### config.mk
export PLATFORM = ihp-sg13g2
export DESIGN_NAME = mux7_scan_seq
export DESIGN_NICKNAME = d
export VERILOG_FILES = /design/src/rtl/mux7_pkg.sv /design/src/rtl/mux7_step_div.sv /design/src/rtl/mux7_scan_seq.sv
export SDC_FILE = /design/constraint.sdc
export NUM_CORES = 1
export LEC_CHECK = 0
export BUFFER_PORTS_ARGS = -buffer_cell sg13g2_buf_2
export CORE_AREA = 20 20 83 86
export CTS_CLUSTER_SIZE = 5
export DETAILED_ROUTE_END_ITERATION = 6
export DIE_AREA = 0 0 103 106
export PLACE_DENSITY = 0.69
export SLEW_MARGIN = 20
export SYNTH_ARGS = -nofsm -noshare
export SYNTH_HDL_FRONTEND = slang
export SYNTH_SLANG_ARGS = --single-unit
### constraint.sdc
create_clock -name clk -period 2.6 [get_ports clk]
set_input_delay 0.52 -clock clk [delete_from_list [all_inputs] [get_ports clk]]
set_output_delay 0.52 -clock clk [all_outputs]
set_load 0.01 [all_outputs]
### src/rtl/mux7_pkg.sv
// Shared constants, state type and select-stepping helper for the mux7 scan sequencer.
package mux7_pkg;

    localparam int NUM_IN   = 7;
    localparam int SEL_W    = 3;
    localparam int LAST_IDX = 6;

    typedef enum logic [0:0] {
        IDLE  = 1'b0,
        SHIFT = 1'b1
    } scan_state_t;

    // Next mux select in scan order; callers never step past the end legs,
    // so the tied-off leg 7 is unreachable.
    function automatic logic [SEL_W-1:0] next_sel(input logic [SEL_W-1:0] sel,
                                                  input logic             msb_first);
        return msb_first ? (sel - 3'd1) : (sel + 3'd1);
    endfunction

endpackage

### src/rtl/mux7_step_div.sv
// Bit-period divider: counts cycles while enabled and flags the last cycle of each bit.
module mux7_step_div #(
    parameter int STEP_DIV = 1
) (
    input  logic clk,
    input  logic rst_n,
    input  logic clr,
    input  logic en,
    output logic tc
);

    localparam logic [3:0] TC_VAL = 4'(STEP_DIV - 1);

    logic [3:0] cnt;

    assign tc = en && (cnt == TC_VAL);

    // Divider count: restart on a new word, wrap at the terminal count.
    always_ff @(posedge clk or negedge rst_n) begin
        if (!rst_n) begin
            cnt <= '0;
        end else if (clr || tc) begin
            cnt <= '0;
        end else if (en) begin
            cnt <= cnt + 4'd1;
        end
    end

endmodule

### src/rtl/mux7_scan_seq.sv
// Serialises a 7-bit word by stepping an external 7:1 mux select and registering its output.
module mux7_scan_seq
    import mux7_pkg::*;
#(
    parameter int STEP_DIV  = 1,
    parameter bit MSB_FIRST = 1'b0
) (
    input  logic              clk,
    input  logic              rst_n,
    input  logic [NUM_IN-1:0] in_data,
    input  logic              in_valid,
    output logic              in_ready,
    output logic [NUM_IN-1:0] mux_i,
    output logic [SEL_W-1:0]  mux_s,
    input  logic              mux_o,
    output logic              ser_bit,
    output logic              ser_valid,
    output logic              ser_last,
    output logic              busy
);

    localparam logic [SEL_W-1:0] SEL_START = MSB_FIRST ? SEL_W'(LAST_IDX) : '0;
    localparam logic [SEL_W-1:0] IDX_LAST  = SEL_W'(LAST_IDX);

    scan_state_t      state;
    scan_state_t      state_d;
    logic [SEL_W-1:0] idx;
    logic             tc;
    logic             step;
    logic             final_step;
    logic             accept;

    mux7_step_div #(
        .STEP_DIV(STEP_DIV)
    ) u_step_div (
        .clk  (clk),
        .rst_n(rst_n),
        .clr  (accept),
        .en   (state == SHIFT),
        .tc   (tc)
    );

    // A bit is taken on the last cycle of its period; the seventh such step
    // is where a following word may be accepted without a gap.
    assign step       = (state == SHIFT) && tc;
    assign final_step = step && (idx == IDX_LAST);
    assign in_ready   = (state == IDLE) || final_step;
    assign accept     = in_valid && in_ready;
    assign busy       = (state == SHIFT);

    // State register.
    always_ff @(posedge clk or negedge rst_n) begin
        if (!rst_n) begin
            state <= IDLE;
        end else begin
            state <= state_d;
        end
    end

    // Next state: leave SHIFT after the last bit unless a word is reloaded.
    always_comb begin
        state_d = state;
        case (state)
            IDLE: begin
                if (accept) begin
                    state_d = SHIFT;
                end
            end
            SHIFT: begin
                if (final_step && !accept) begin
                    state_d = IDLE;
                end
            end
            default: state_d = IDLE;
        endcase
    end

    // Word hold, select stepping and serial output registers.
    always_ff @(posedge clk or negedge rst_n) begin
        if (!rst_n) begin
            mux_i     <= '0;
            mux_s     <= '0;
            idx       <= '0;
            ser_bit   <= 1'b0;
            ser_valid <= 1'b0;
            ser_last  <= 1'b0;
        end else begin
            ser_valid <= 1'b0;
            ser_last  <= 1'b0;
            if (step) begin
                ser_bit   <= mux_o;
                ser_valid <= 1'b1;
                ser_last  <= (idx == IDX_LAST);
                // The select parks on its last leg rather than stepping past it.
                if (!final_step) begin
                    mux_s <= next_sel(mux_s, MSB_FIRST);
                    idx   <= idx + 3'd1;
                end
            end
            if (accept) begin
                mux_i <= in_data;
                mux_s <= SEL_START;
                idx   <= '0;
            end
        end
    end

endmodule

# Yosys cells after proc, flatten, opt, wreduce, memory -nomap -nowiden
# Index checks and enable logic that the tools add are counted.
# op_classes
add_sub_neg	3
n_reduce_logical	12
n_eq_ne	2
mux	13
bitwise	1
# ops
cell	n
2-to-1 mux 3 bit	6
2-to-1 mux 4 bit	2
adder 3 x 1 -> 3 bit, second input constant	2
logical AND 1 bit	5
adder 4 x 1 -> 4 bit, second input constant	1
zero test 4 bit	1
2-to-1 mux 1 bit	4
nonzero test 2 bit	2
equality test 3 bit, second input constant	1
logical OR 1 bit	2
!= test 2 x 1 -> 1 bit, second input constant	1
one-hot mux 1 bit (2 select lines)	1
AND reduction 2 bit	1
zero test 1 bit	1
NOT 1 bit	1
# word_totals
elab_cells	39
output_inout_bits	15
regBits	21

# Longest topological paths before layout
# Gate-level depths: netlist (run 1).
# logic_depth
depth_word	10
depth_mapped	5
mapped_depth_nobuf	5

# Hierarchy
# Synthesis (run 1) repeated with hierarchy kept, for this count alone.
# unflattened
cells_unflattened	83
area_unflattened_um2	1689.2
# by_module_without_submodules
mod	seq_area_each_um2	instances	cells_each	area_each_um2
mux7_scan_seq	832.8	1	64	1344.4
mux7_step_div	196.0	1	19	344.7

# Least setup slack after synthesis (run 1)
# No wires, ideal clock.
# synth_path
path_kind	register to output
from	register u_step_div.cnt[0]
to	output port in_ready
stages_incl_launch_ff	3
t_arrival_ns	0.663
t_required_ns	2.080
path_slack_ns	1.417
path_cell_list	dfrbpq_1 > or4_1 > o21ai_1
# synth_between
elab_chain_cells	5
# synth_rtl
item	line_no	rtl
start: declaration	mux7_step_div.sv:14	logic [3:0] cnt;
start signal: assignment	mux7_step_div.sv:25	cnt <= cnt + 4'd1;
zero test 4 bit	mux7_step_div.sv:16	assign tc = en && (cnt == TC_VAL);
logical AND 1 bit	mux7_step_div.sv:16	
logical AND 1 bit	mux7_scan_seq.sv:45	assign step = (state == SHIFT) && tc;
logical AND 1 bit	mux7_scan_seq.sv:46	assign final_step = step && (idx == IDX_LAST);
logical OR 1 bit	mux7_scan_seq.sv:47	assign in_ready = (state == IDLE) || final_step;
end: declaration	mux7_scan_seq.sv:12	output logic in_ready,
# No other way between the ends.

# Worst setup path in the final report (run 1)
# Ends and elaborated chain as after synthesis.

==> results by group, run 1 <==
Yosys
  – Post-synthesis sequential area ratio: slightly above 60%
  – Syn Inst Count: between 80 and 90
  – Yosys reg bits: 21
  – Unique masters post-synth: 25
  – Syn Nets: between 90 and 100
  – Synth Cell Area: between 1500 and 2000 µm²
  – Synth warn: 1
  – Avg Inst Size Synth: just over 20 µm²

Detailed routing
  – Drt total wl: about 2.9 mm
  – Final ANT Viol Nets: 0
  – DRT Pass-1 Iters: 4
  – DR WL/cell: 24.1 µm
  – Vias per inst: approximately 6.1
  – DRT iter0 DRCs: between 60 and 70
  – Routed vias: ~730
  – DRC: 0

Clock tree
  – Post-CTS Resized: 0
  – Worst-path clk slew: roughly 0.060 ns
  – Clock Root Buffer: buf_2
  – Post-CTS setup buffer count: 0
  – CTS buffer count: 5
  – Post-CTS Hold Fix Bufs: 0
  – CTS sink count: 21
  – Clock tree from TritonCTS: built
  – Skew-Pair Late Insertion Delay: around 0.19 ns
  – Max Root-Sink Buffers: 2
  – H-tree depth: 2

Critical path
  – CP required: 2.08 ns
  – R2R Path Start: u_step_div.cnt[0]
  – Crit path kind: reg -> out
  – Reg2reg path depth: 5
  – Critical path fanouts, max: 8
  – Startpoint Class: flip-flop
  – Worst r2r dst: idx[2]
  – CP Capture Type: output pin
  – Critical path data arrival time: 1.04 ns
  – Flop-to-flop setup slack: 1.35 ns

Flow run
  – Max cap viols: 0

Worst hold path
  – Worst hold path type: reg -> reg
  – Min-delay src: mux_i[0]
  – Hold endpoint: mux_i[0]
  – Worst hold stages: 1

Timing
  – Slew Limit Headroom: a little over four fifths
  – Hold WS: about 0.32 ns
  – Unrepaired setup endpoints after global routing: false
  – Max Clock Freq: about 640 MHz
  – Max Slew Vio Count: 0
  – Final setup vio count: 0
  – Final hold vios: 0
  – Max-fanout violation count: 0
  – Worst Setup Slack, final: a little over 1 ns
  – Final Skew: between 0.0015 and 0.002 ns
  – Period Utilization, post-route: approximately three fifths
  – Worst Max-Slew Pin Slew: about 0.42 ns
  – Min cycle time layout: between 1.5 and 2 ns
  – Final TNS setup: 0 ns

Power and ir drop
  – Pwr Total: 1.08 mW
  – Peak VDD IR: 3.14 mV
  – Leak pwr: about 120 nW
  – Power per cell area: 539 nW/µm²

Global routing
  – Global Route Usage Sum: 4.00%
  – First-pass GRT wire length: 4.62 mm
  – Largest net degree at the start of global routing: 9
  – Vias in the first global route: 741
  – Grt ovf: 0
  – Initial antenna violation count: 0

Floorplan
  – Die area: around 11,000 µm²
  – Taps Inserted: 0
  – Die X: a little over 100 µm
  – # rows: 16
  – Die H: ~110 µm
  – Io pins: 26
  – Initial core utilization: between 40% and 50%
  – Core Region: 3770 µm²

Final layout
  – Multi-input logic area: about 630 µm²
  – End-of-flow core utilization: about 53%
  – Most common cell after layout, fill and taps aside: buf_2
  – Antenna diodes: 0
  – Register Area: about 1000 µm²
  – Filler instances: roughly 200
  – Area grow syn2layout: 17.8%
  – Layout cell share with drive strength beyond 1: roughly 28%
  – Non-filler cells, final: between 100 and 150
  – Most frequent cells in the layout: 30 x buf_2, 21 x dfrbpq_1, 8 x inv_1, 8 x mux2_1
  – Final nets: ~130
  – Final instance area: 2000 µm²

Placed design
  – Setup WS pre-CTS: 1.25 ns
  – I/O Buffers: 25
  – Detail Placement HPWL: 2.31 mm
  – Routability Congestion: 0.495
  – Placed Instances: approximately 110
  – DP Area: approximately 1900 µm²

Outcome
  – Status: complete, no violations
cell families (layout without fill, tap and decap cells):
| kind of cell | Yosys count | count (layout) | synth area share (%) |
|---|---|---|---|
| buf+inv | 7 | 42 | 2.46 |
| mux | 8 | 8 | 8.55 |
| compound gates | 14 | 14 | 8.22 |
| flops | 21 | 21 | 60.6 |
| simple gates | 29 | 29 | 15.9 |
| xor+xnor | 5 | 5 | 4.27 |
area by class of cell:
class | instances | area share (%)
Clock buffer | 5 | 2.27
Timing Repair Buffer | 28 | 12.4
Sequential cell | 21 | 51.4
Multi-Input combinational cell | 56 | 31.4
Inverter | 6 | 1.72
Clock inverter | 3 | 0.816
how the worst max path moves through the flow:
| stage | startpoint | end | slack (ns) |
|---|---|---|---|
| after floorplan | u_step_div.cnt[0] | in_ready | 1.42 |
| after global placement | u_step_div.cnt[0] | in_ready | 1.27 |
| after detailed placement | u_step_div.cnt[0] | in_ready | 1.25 |
| after CTS | u_step_div.cnt[0] | in_ready | 1.03 |
| after global routing | idx[1] | in_ready | 0.95 |
| final | u_step_div.cnt[0] | in_ready | 1.04 |
flip-flops by register name, indices dropped and copies added (netlist names):
| signal | flops |
|---|---|
| ser_bit | 1 |
| busy | 1 |
| idx | 3 |
| ser_last | 1 |
| ser_valid | 1 |
| mux_s | 3 |
| mux_i | 7 |
| u_step_div.cnt | 4 |
worst max-delay path: stages, from the launching register on:
cell and delay, ns:
dfrbpq_1 0.25, or4_1 0.25, o21ai_1 0.21, buf_2 0.15
metal layers:
layer | GRT usage, % | part of all wire (%) | wire, µm
Metal5 | 0 | 0 | 0
Metal4 | 0 | 2.4 | 70
Metal3 | 6.22 | 46 | 1330
Metal2 | 10.4 | 51 | 1470
cells in the mapped netlist (all sizes together):
cell,instances,area [µm²]
a21oi,4,36.3
a221oi,1,14.5
a22oi,4,43.4
and2,2,18.1
buf,1,7.26
dfrbpq,21,1030
inv,6,34.5
mux2,8,145
nand2,7,58.1
nand2b,2,18.1
nand3,5,45.4
nand3b,1,12.7
nand4,1,10.9
nor2,3,21.8
nor2b,1,9.07
nor3,2,18.1
nor4,2,21.8
o21ai,5,45.4
or2,1,9.07
or3,1,12.7
or4,1,14.5
xnor2,4,58.1
xor2,1,14.5
where the power goes:
part | switching, mW | total, mW | internal (mW)
clock | 0.0664 | 0.108 | 0.0418
sequential | 0.0712 | 0.697 | 0.626
combinational | 0.126 | 0.273 | 0.147
(Power assumes the default switching activity.)
==> run 2, diff against run 1 <==
clock period = 1.5 ns   (was 2.6 ns; I/O delays follow)
==> results by group, run 2 (synthesis gave the netlist of run 1 again) <==
Outcome
  – Status: complete, no violations

Global routing
  – Vias in the first global route: 715 (-3.5%)
  – Initial antenna violation count: 0 (unchanged)
  – Largest net degree at the start of global routing: 9 (unchanged)
  – First-pass GRT wire length: 4.53 mm (-2.0%)
  – Global Route Usage Sum: 3.87% (-0.13 points)
  – Grt ovf: 0 (unchanged)

Floorplan
  – Taps Inserted: 0 (unchanged)
  – Initial core utilization: 45.0% (unchanged)
  – Die H: 106 µm (unchanged)
  – Die X: 103 µm (unchanged)
  – Core Region: 3770 µm² (unchanged)
  – Io pins: 26 (unchanged)
  – Die area: 10,900 µm² (unchanged)
  – # rows: 16 (unchanged)

Placed design
  – Placed Instances: 111 (unchanged)
  – I/O Buffers: 25 (unchanged)
  – Routability Congestion: 0.493 (-0.32%)
  – Detail Placement HPWL: 2.33 mm (+0.87%)
  – DP Area: 1940 µm² (unchanged)
  – Setup WS pre-CTS: 0.273 ns (-0.974 ns)

Critical path
  – R2R Path Start: u_step_div.cnt[0]
  – Max stage delay cell, worst path: dfrbpq_1
  – CP required: 1.20 ns (-0.88 ns)
  – Family with the most delay on the worst path: flip-flops
  – Crit path kind: reg -> out
  – Reg2reg path depth: 4 (-1)
  – WP buf/inv: 1 (unchanged)
  – Worst r2r dst: mux_i[5]
  – Flop-to-flop setup slack: 0.26 ns (-1.09 ns)
  – Max incr delay on CP: 0.25 ns (about the same)
  – CP Capture Type: output pin
  – Cell Chain, Critical Path: or4_1 -> o21ai_1 -> buf_2
  – Critical path fanouts, max: 8 (unchanged)
  – Startpoint Class: flip-flop
  – Critical path data arrival time: 1.05 ns (about the same)

Clock tree
  – Clock Root Buffer: buf_2
  – Post-CTS Resized: 0 (unchanged)
  – CTS buffer count: 5 (unchanged)
  – Skew-Pair Late Insertion Delay: 0.19 ns (about the same)
  – Post-CTS Hold Fix Bufs: 0 (unchanged)
  – CTS sink count: 21 (unchanged)
  – Clock tree from TritonCTS: built
  – H-tree depth: 2 (unchanged)
  – Post-CTS setup buffer count: 0 (unchanged)
  – Max Root-Sink Buffers: 2 (unchanged)
  – Worst-path clk slew: 0.06 ns (about the same)

Final layout
  – Area grow syn2layout: 17.8% (unchanged)
  – Final instance area: 2000 µm² (unchanged)
  – Top Registers: mux_i x7, u_step_div.cnt x4
  – Layout cell share with drive strength beyond 1: 27.7% (unchanged)
  – End-of-flow core utilization: 53.0% (unchanged)
  – Max reg flops: 7 (unchanged)
  – Antenna diodes: 0 (unchanged)
  – Non-filler cells, final: 119 (unchanged)
  – Largest register by flop count: mux_i
  – Most frequent cells in the layout: 30 x buf_2, 21 x dfrbpq_1, 8 x inv_1, 8 x mux2_1
  – Final nets: 129 (unchanged)
  – Most common cell after layout, fill and taps aside: buf_2

Power and ir drop
  – Leak pwr: 119 nW (-2.9%)
  – Pwr Total: 1.87 mW (+74%)
  – Peak VDD IR: 6.12 mV (+95%)
  – Power per cell area: 937 nW/µm² (+74%)

Worst hold path
  – Hold endpoint: ser_bit
  – Worst hold path type: in -> reg
  – Worst hold stages: 2 (+1)
  – Min-delay src: mux_o

Detailed routing
  – Drt total wl: 2.93 mm (+2.1%)
  – Vias per inst: 5.86 (-4.0%)
  – DR WL/cell: 24.6 µm (+2.1%)
  – DRC: 0 (unchanged)
  – DRT iter0 DRCs: 13 (-81%)
  – Final ANT Viol Nets: 0 (unchanged)
  – DRT Pass-1 Iters: 4 (unchanged)
  – Routed vias: 697 (-4.0%)

Timing
  – Min cycle time layout: ~1.3 ns
  – Final setup vio count: 0 (unchanged)
  – Max Slew Vio Count: 0 (unchanged)
  – Worst Setup Slack, final: 0.155 ns (-0.884 ns)
  – Hold WS: 0.290 ns (-0.0346 ns)
  – Slew Limit Headroom: 85.9% (+2.5 points)
  – Final TNS setup: 0 ns (unchanged)
  – Max-fanout violation count: 0 (unchanged)
  – Worst Max-Slew Pin Slew: 0.355 ns (-0.0636 ns)
  – Unrepaired setup endpoints after global routing: false
  – Period Utilization, post-route: between 80 and 90%
  – Final hold vios: 0 (unchanged)
  – Final Skew: 0.00590 ns (+0.00392 ns)
  – Max Clock Freq: around 740 MHz

Flow run
  – Max cap viols: 0 (unchanged)
-- run 2: cell counts in the layout (fill, tap and decap cells not counted) --
No cell type changed its count.
-- run 2: per-layer routing --
metal	part of all wire, %	routed length, µm	up-vias	GRT usage [%]
Metal1	-	-	383	-
Metal2	53	1560	310	9.61
Metal3	47	1370	4	6.35
Metal4	0.14	4	0	0
Metal5	0	0	-	0
-- run 2: area by class of cell --
cell class / count / area, µm²
inverters: 6 / 34.5
flip-flops and latches: 21 / 1030
clock buffers: 5 / 45.4
multi-input cells: 56 / 628
repair buffers: 28 / 249
fillers: 219 / 1770
clock inverters: 3 / 16.3
-- run 2: how the worst max path moves through the flow --
stage	slack, ns	startpoint	cells past startpoint	endpoint
after global routing	0.04	idx[1]	3	in_ready
after global placement	0.30	u_step_div.cnt[0]	4	mux_i[1]
final	0.15	u_step_div.cnt[0]	3	in_ready
after CTS	0.14	u_step_div.cnt[0]	3	in_ready
after detailed placement	0.27	u_step_div.cnt[0]	4	mux_i[5]
after floorplan	0.36	u_step_div.cnt[0]	4	mux_i[0]
-- run 2: worst register-to-register path, stage delays in order, from the launching register on --
cell and delay, ns:
dfrbpq_1 0.25, or4_1 0.25, o21ai_1 0.20, nand2_2 0.23
mux2_1 0.18
-- run 2: power by group --
group,total (mW),switching [mW],internal [mW]
Sequential,1.21,0.130,1.08
Combinational,0.469,0.214,0.255
Clock,0.192,0.119,0.0726
==> run 3, diff against run 2 <==
ABC_AREA = 1   (was not set)
==> results by group, run 3 <==
Outcome
  – Status: complete, no violations

Global routing
  – Initial antenna violation count: 0 (unchanged)
  – Busiest grt layer: Metal2
  – Largest net degree at the start of global routing: 9 (unchanged)
  – Metal3 usage: 6.29% (-0.066 points)
  – Global routing usage on Metal4: 0% (unchanged)
  – Global Route Usage Sum: 3.78% (-0.096 points)
  – Metal2 Use GR: 9.24% (-0.37 points)
  – First-pass GRT wire length: 4.34 mm (-4.1%)
  – Grt ovf: 0 (unchanged)
  – Vias in the first global route: 707 (-1.1%)

Yosys
  – Synth area leader: dfrbpq_1
  – Most frequent cell after synthesis: dfrbpq_1
  – Syn Inst Count: 97 (+15%)
  – Unique masters post-synth: 20 (-20%)
  – Synth warn: 1 (unchanged)
  – Top cells by count, synth: 21 x dfrbpq_1, 18 x nand2_1, 12 x inv_1
  – Syn Nets: 108 (+14%)
  – Yosys top cell area share: 60.2% (-0.39 points)
  – Ys flop type: dfrbpq_1
  – Top cells by area, synth: dfrbpq_1 60%, nand2_1 7.6%, o21ai_1 4.2%, inv_1 3.8%, nor2_1 3.4%
  – Post-synthesis sequential area ratio: 60.2% (-0.39 points)
  – Yosys reg bits: 21 (unchanged)
  – Avg Inst Size Synth: 17.6 µm² (-13%)
  – Synth Cell Area: 1710 µm² (+0.64%)

Detailed routing
  – DRT iter0 DRCs: 25 (+12)
  – Drt total wl: 2.70 mm (-7.8%)
  – Routed vias: 653 (-6.3%)
  – DRC: 0 (unchanged)
  – DR WL/cell: 20.3 µm (-17%)
  – Final ANT Viol Nets: 0 (unchanged)
  – Vias per inst: 4.91 (-16%)
  – DRT Pass-1 Iters: 4 (unchanged)

Timing
  – Worst Max-Slew Pin Slew: 0.203 ns (-0.151 ns)
  – Min cycle time layout: 1.20 ns (-0.150 ns)
  – Max Clock Freq: 836 MHz (+13%)
  – Slew Limit Headroom: 91.9% (+6.0 points)
  – Max-fanout violation count: 0 (unchanged)
  – Final Skew: 0.00487 ns (-0.00103 ns)
  – Hold WS: 0.281 ns (-0.00921 ns)
  – Final setup vio count: 0 (unchanged)
  – Final hold vios: 0 (unchanged)
  – Unrepaired setup endpoints after global routing: false
  – Period Utilization, post-route: 79.7% (-10 points)
  – Final TNS setup: 0 ns (unchanged)
  – Max Slew Vio Count: 0 (unchanged)

Floorplan
  – Taps Inserted: 0 (unchanged)
  – Core Region: 3770 µm² (unchanged)
  – Die area: 10,900 µm² (unchanged)
  – Io pins: 26 (unchanged)
  – Initial core utilization: 45.3% (+0.29 points)
  – Die X: 103 µm (unchanged)
  – # rows: 16 (unchanged)
  – Die H: 106 µm (unchanged)

Final layout
  – Area grow syn2layout: 17.3%
  – Layout cell share with drive strength beyond 1: 32.3% (+4.6 points)
  – End-of-flow core utilization: 53.1% (+0.096 points)
  – Top Registers: mux_i x7, u_step_div.cnt x4
  – Largest register by flop count: mux_i
  – Most common cell after layout, fill and taps aside: buf_2
  – Final instance area: 2000 µm² (+0.18%)
  – Most frequent cells in the layout: 30 x buf_2, 21 x dfrbpq_1, 18 x nand2_1
  – Antenna diodes: 0 (unchanged)
  – Final nets: 143 (+11%)
  – Max reg flops: 7 (unchanged)

Clock tree
  – CTS sink count: 21 (unchanged)
  – CTS buffer count: 5 (unchanged)
  – Post-CTS Resized: 0 (unchanged)
  – Clock tree from TritonCTS: built
  – Post-CTS setup buffer count: 0 (unchanged)
  – Clock Root Buffer: buf_2
  – Max Root-Sink Buffers: 2 (unchanged)
  – Post-CTS Hold Fix Bufs: 0 (unchanged)
  – Skew-Pair Late Insertion Delay: 0.19 ns (about the same)
  – H-tree depth: 2 (unchanged)
  – Worst-path clk slew: 0.06 ns (about the same)

Placed design
  – DP Area: 1940 µm² (+0.19%)
  – Routability Congestion: 0.537 (+8.9%)
  – Detail Placement HPWL: 2.22 mm (-4.8%)
  – I/O Buffers: 25 (unchanged)

Flow run
  – Max cap viols: 0 (unchanged)

Worst hold path
  – Worst hold path type: in -> reg

Critical path
  – CP Capture Type: output pin
  – Worst r2r dst: mux_i[2]
  – Worst Setup EP: in_ready
  – Crit path kind: reg -> out
  – CP required: 1.20 ns (about the same)
  – CP startpoint: busy
  – Flop-to-flop setup slack: 0.38 ns (+0.12 ns)
  – Critical path data arrival time: 0.90 ns (-0.15 ns)
  – Critical path fanouts, max: 6 (-2)
  – Startpoint Class: flip-flop
  – Reg2reg path depth: 7 (+3)
  – R2R Path Start: busy

Power and ir drop
  – Power per cell area: 935 nW/µm² (-0.15%)
  – Leak pwr: 119 nW (-0.25%)
  – Peak VDD IR: 5.80 mV (-5.1%)
## run 3: changes by cell type after synthesis, moves of 3 or more
cell     previous run  this run
a21oi_1             4         1
mux2_1              8         1
nor2_1              3         8
nand2_1             5        18
xor2_1              1         4
o21ai_1             5         8
nor2_2              0         4
inv_1               5        12
a22oi_1             4         1
## run 3: worst min path at each step
stage                       from                 to  cells after the start
2_1_floorplan  u_step_div.cnt[1]  u_step_div.cnt[1]                      2
3_3_place_gp            mux_i[1]           mux_i[1]                      2
3_5_place_dp            mux_i[3]           mux_i[3]                      2
4_1_cts               in_data[1]           mux_i[1]                      3
5_1_grt               in_data[1]           mux_i[1]                      3
6_report              in_data[1]           mux_i[1]                      3
## run 3: per-stage QoR
step                power (mW)  instances  setup WS, ns
global route              1.99        133         0.193
floorplan                 1.51         97         0.587
detailed placement        1.72        125         0.386
global placement          1.70        125         0.470
CTS                       1.90        133         0.289
finish                    1.88        133         0.304
## run 3: layout make-up
class | instances | area (µm²)
fillers | 221 | 1770
flip-flops and latches | 21 | 1030
multi-input cells | 59 | 561
clock buffers | 5 | 45.4
repair buffers | 30 | 263
clock inverters | 3 | 16.3
inverters | 15 | 90.7
## run 3: critical path, stage by stage, from the launching register on
cell	delay (ns)
dfrbpq_1	0.25
inv_2	0.05
nor3_2	0.10
nand3_1	0.14
nand2_2	0.07
buf_2	0.10
## run 3: cells by family after synthesis
group	count (synthesis)	synth area share (%)
AO/OA/AOI/OAI	10	5.41
XOR/XNOR	6	5.10
buffers and inverters	17	7.01
flip-flops	21	60.2
multiplexers	1	1.06
AND/OR/NAND/NOR	42	21.2
## run 3: per-layer routing
layer	part of all wire (%)	routed length [µm]
Metal3	47	1280
Metal2	52	1400
Metal4	0.78	21
Metal5	0	0
## run 3: power breakdown
part           total [mW]  internal (mW)  switching [mW]
combinational       0.487          0.248           0.239
clock               0.187         0.0725           0.114
sequential           1.20           1.10           0.103
total                1.88           1.42           0.456
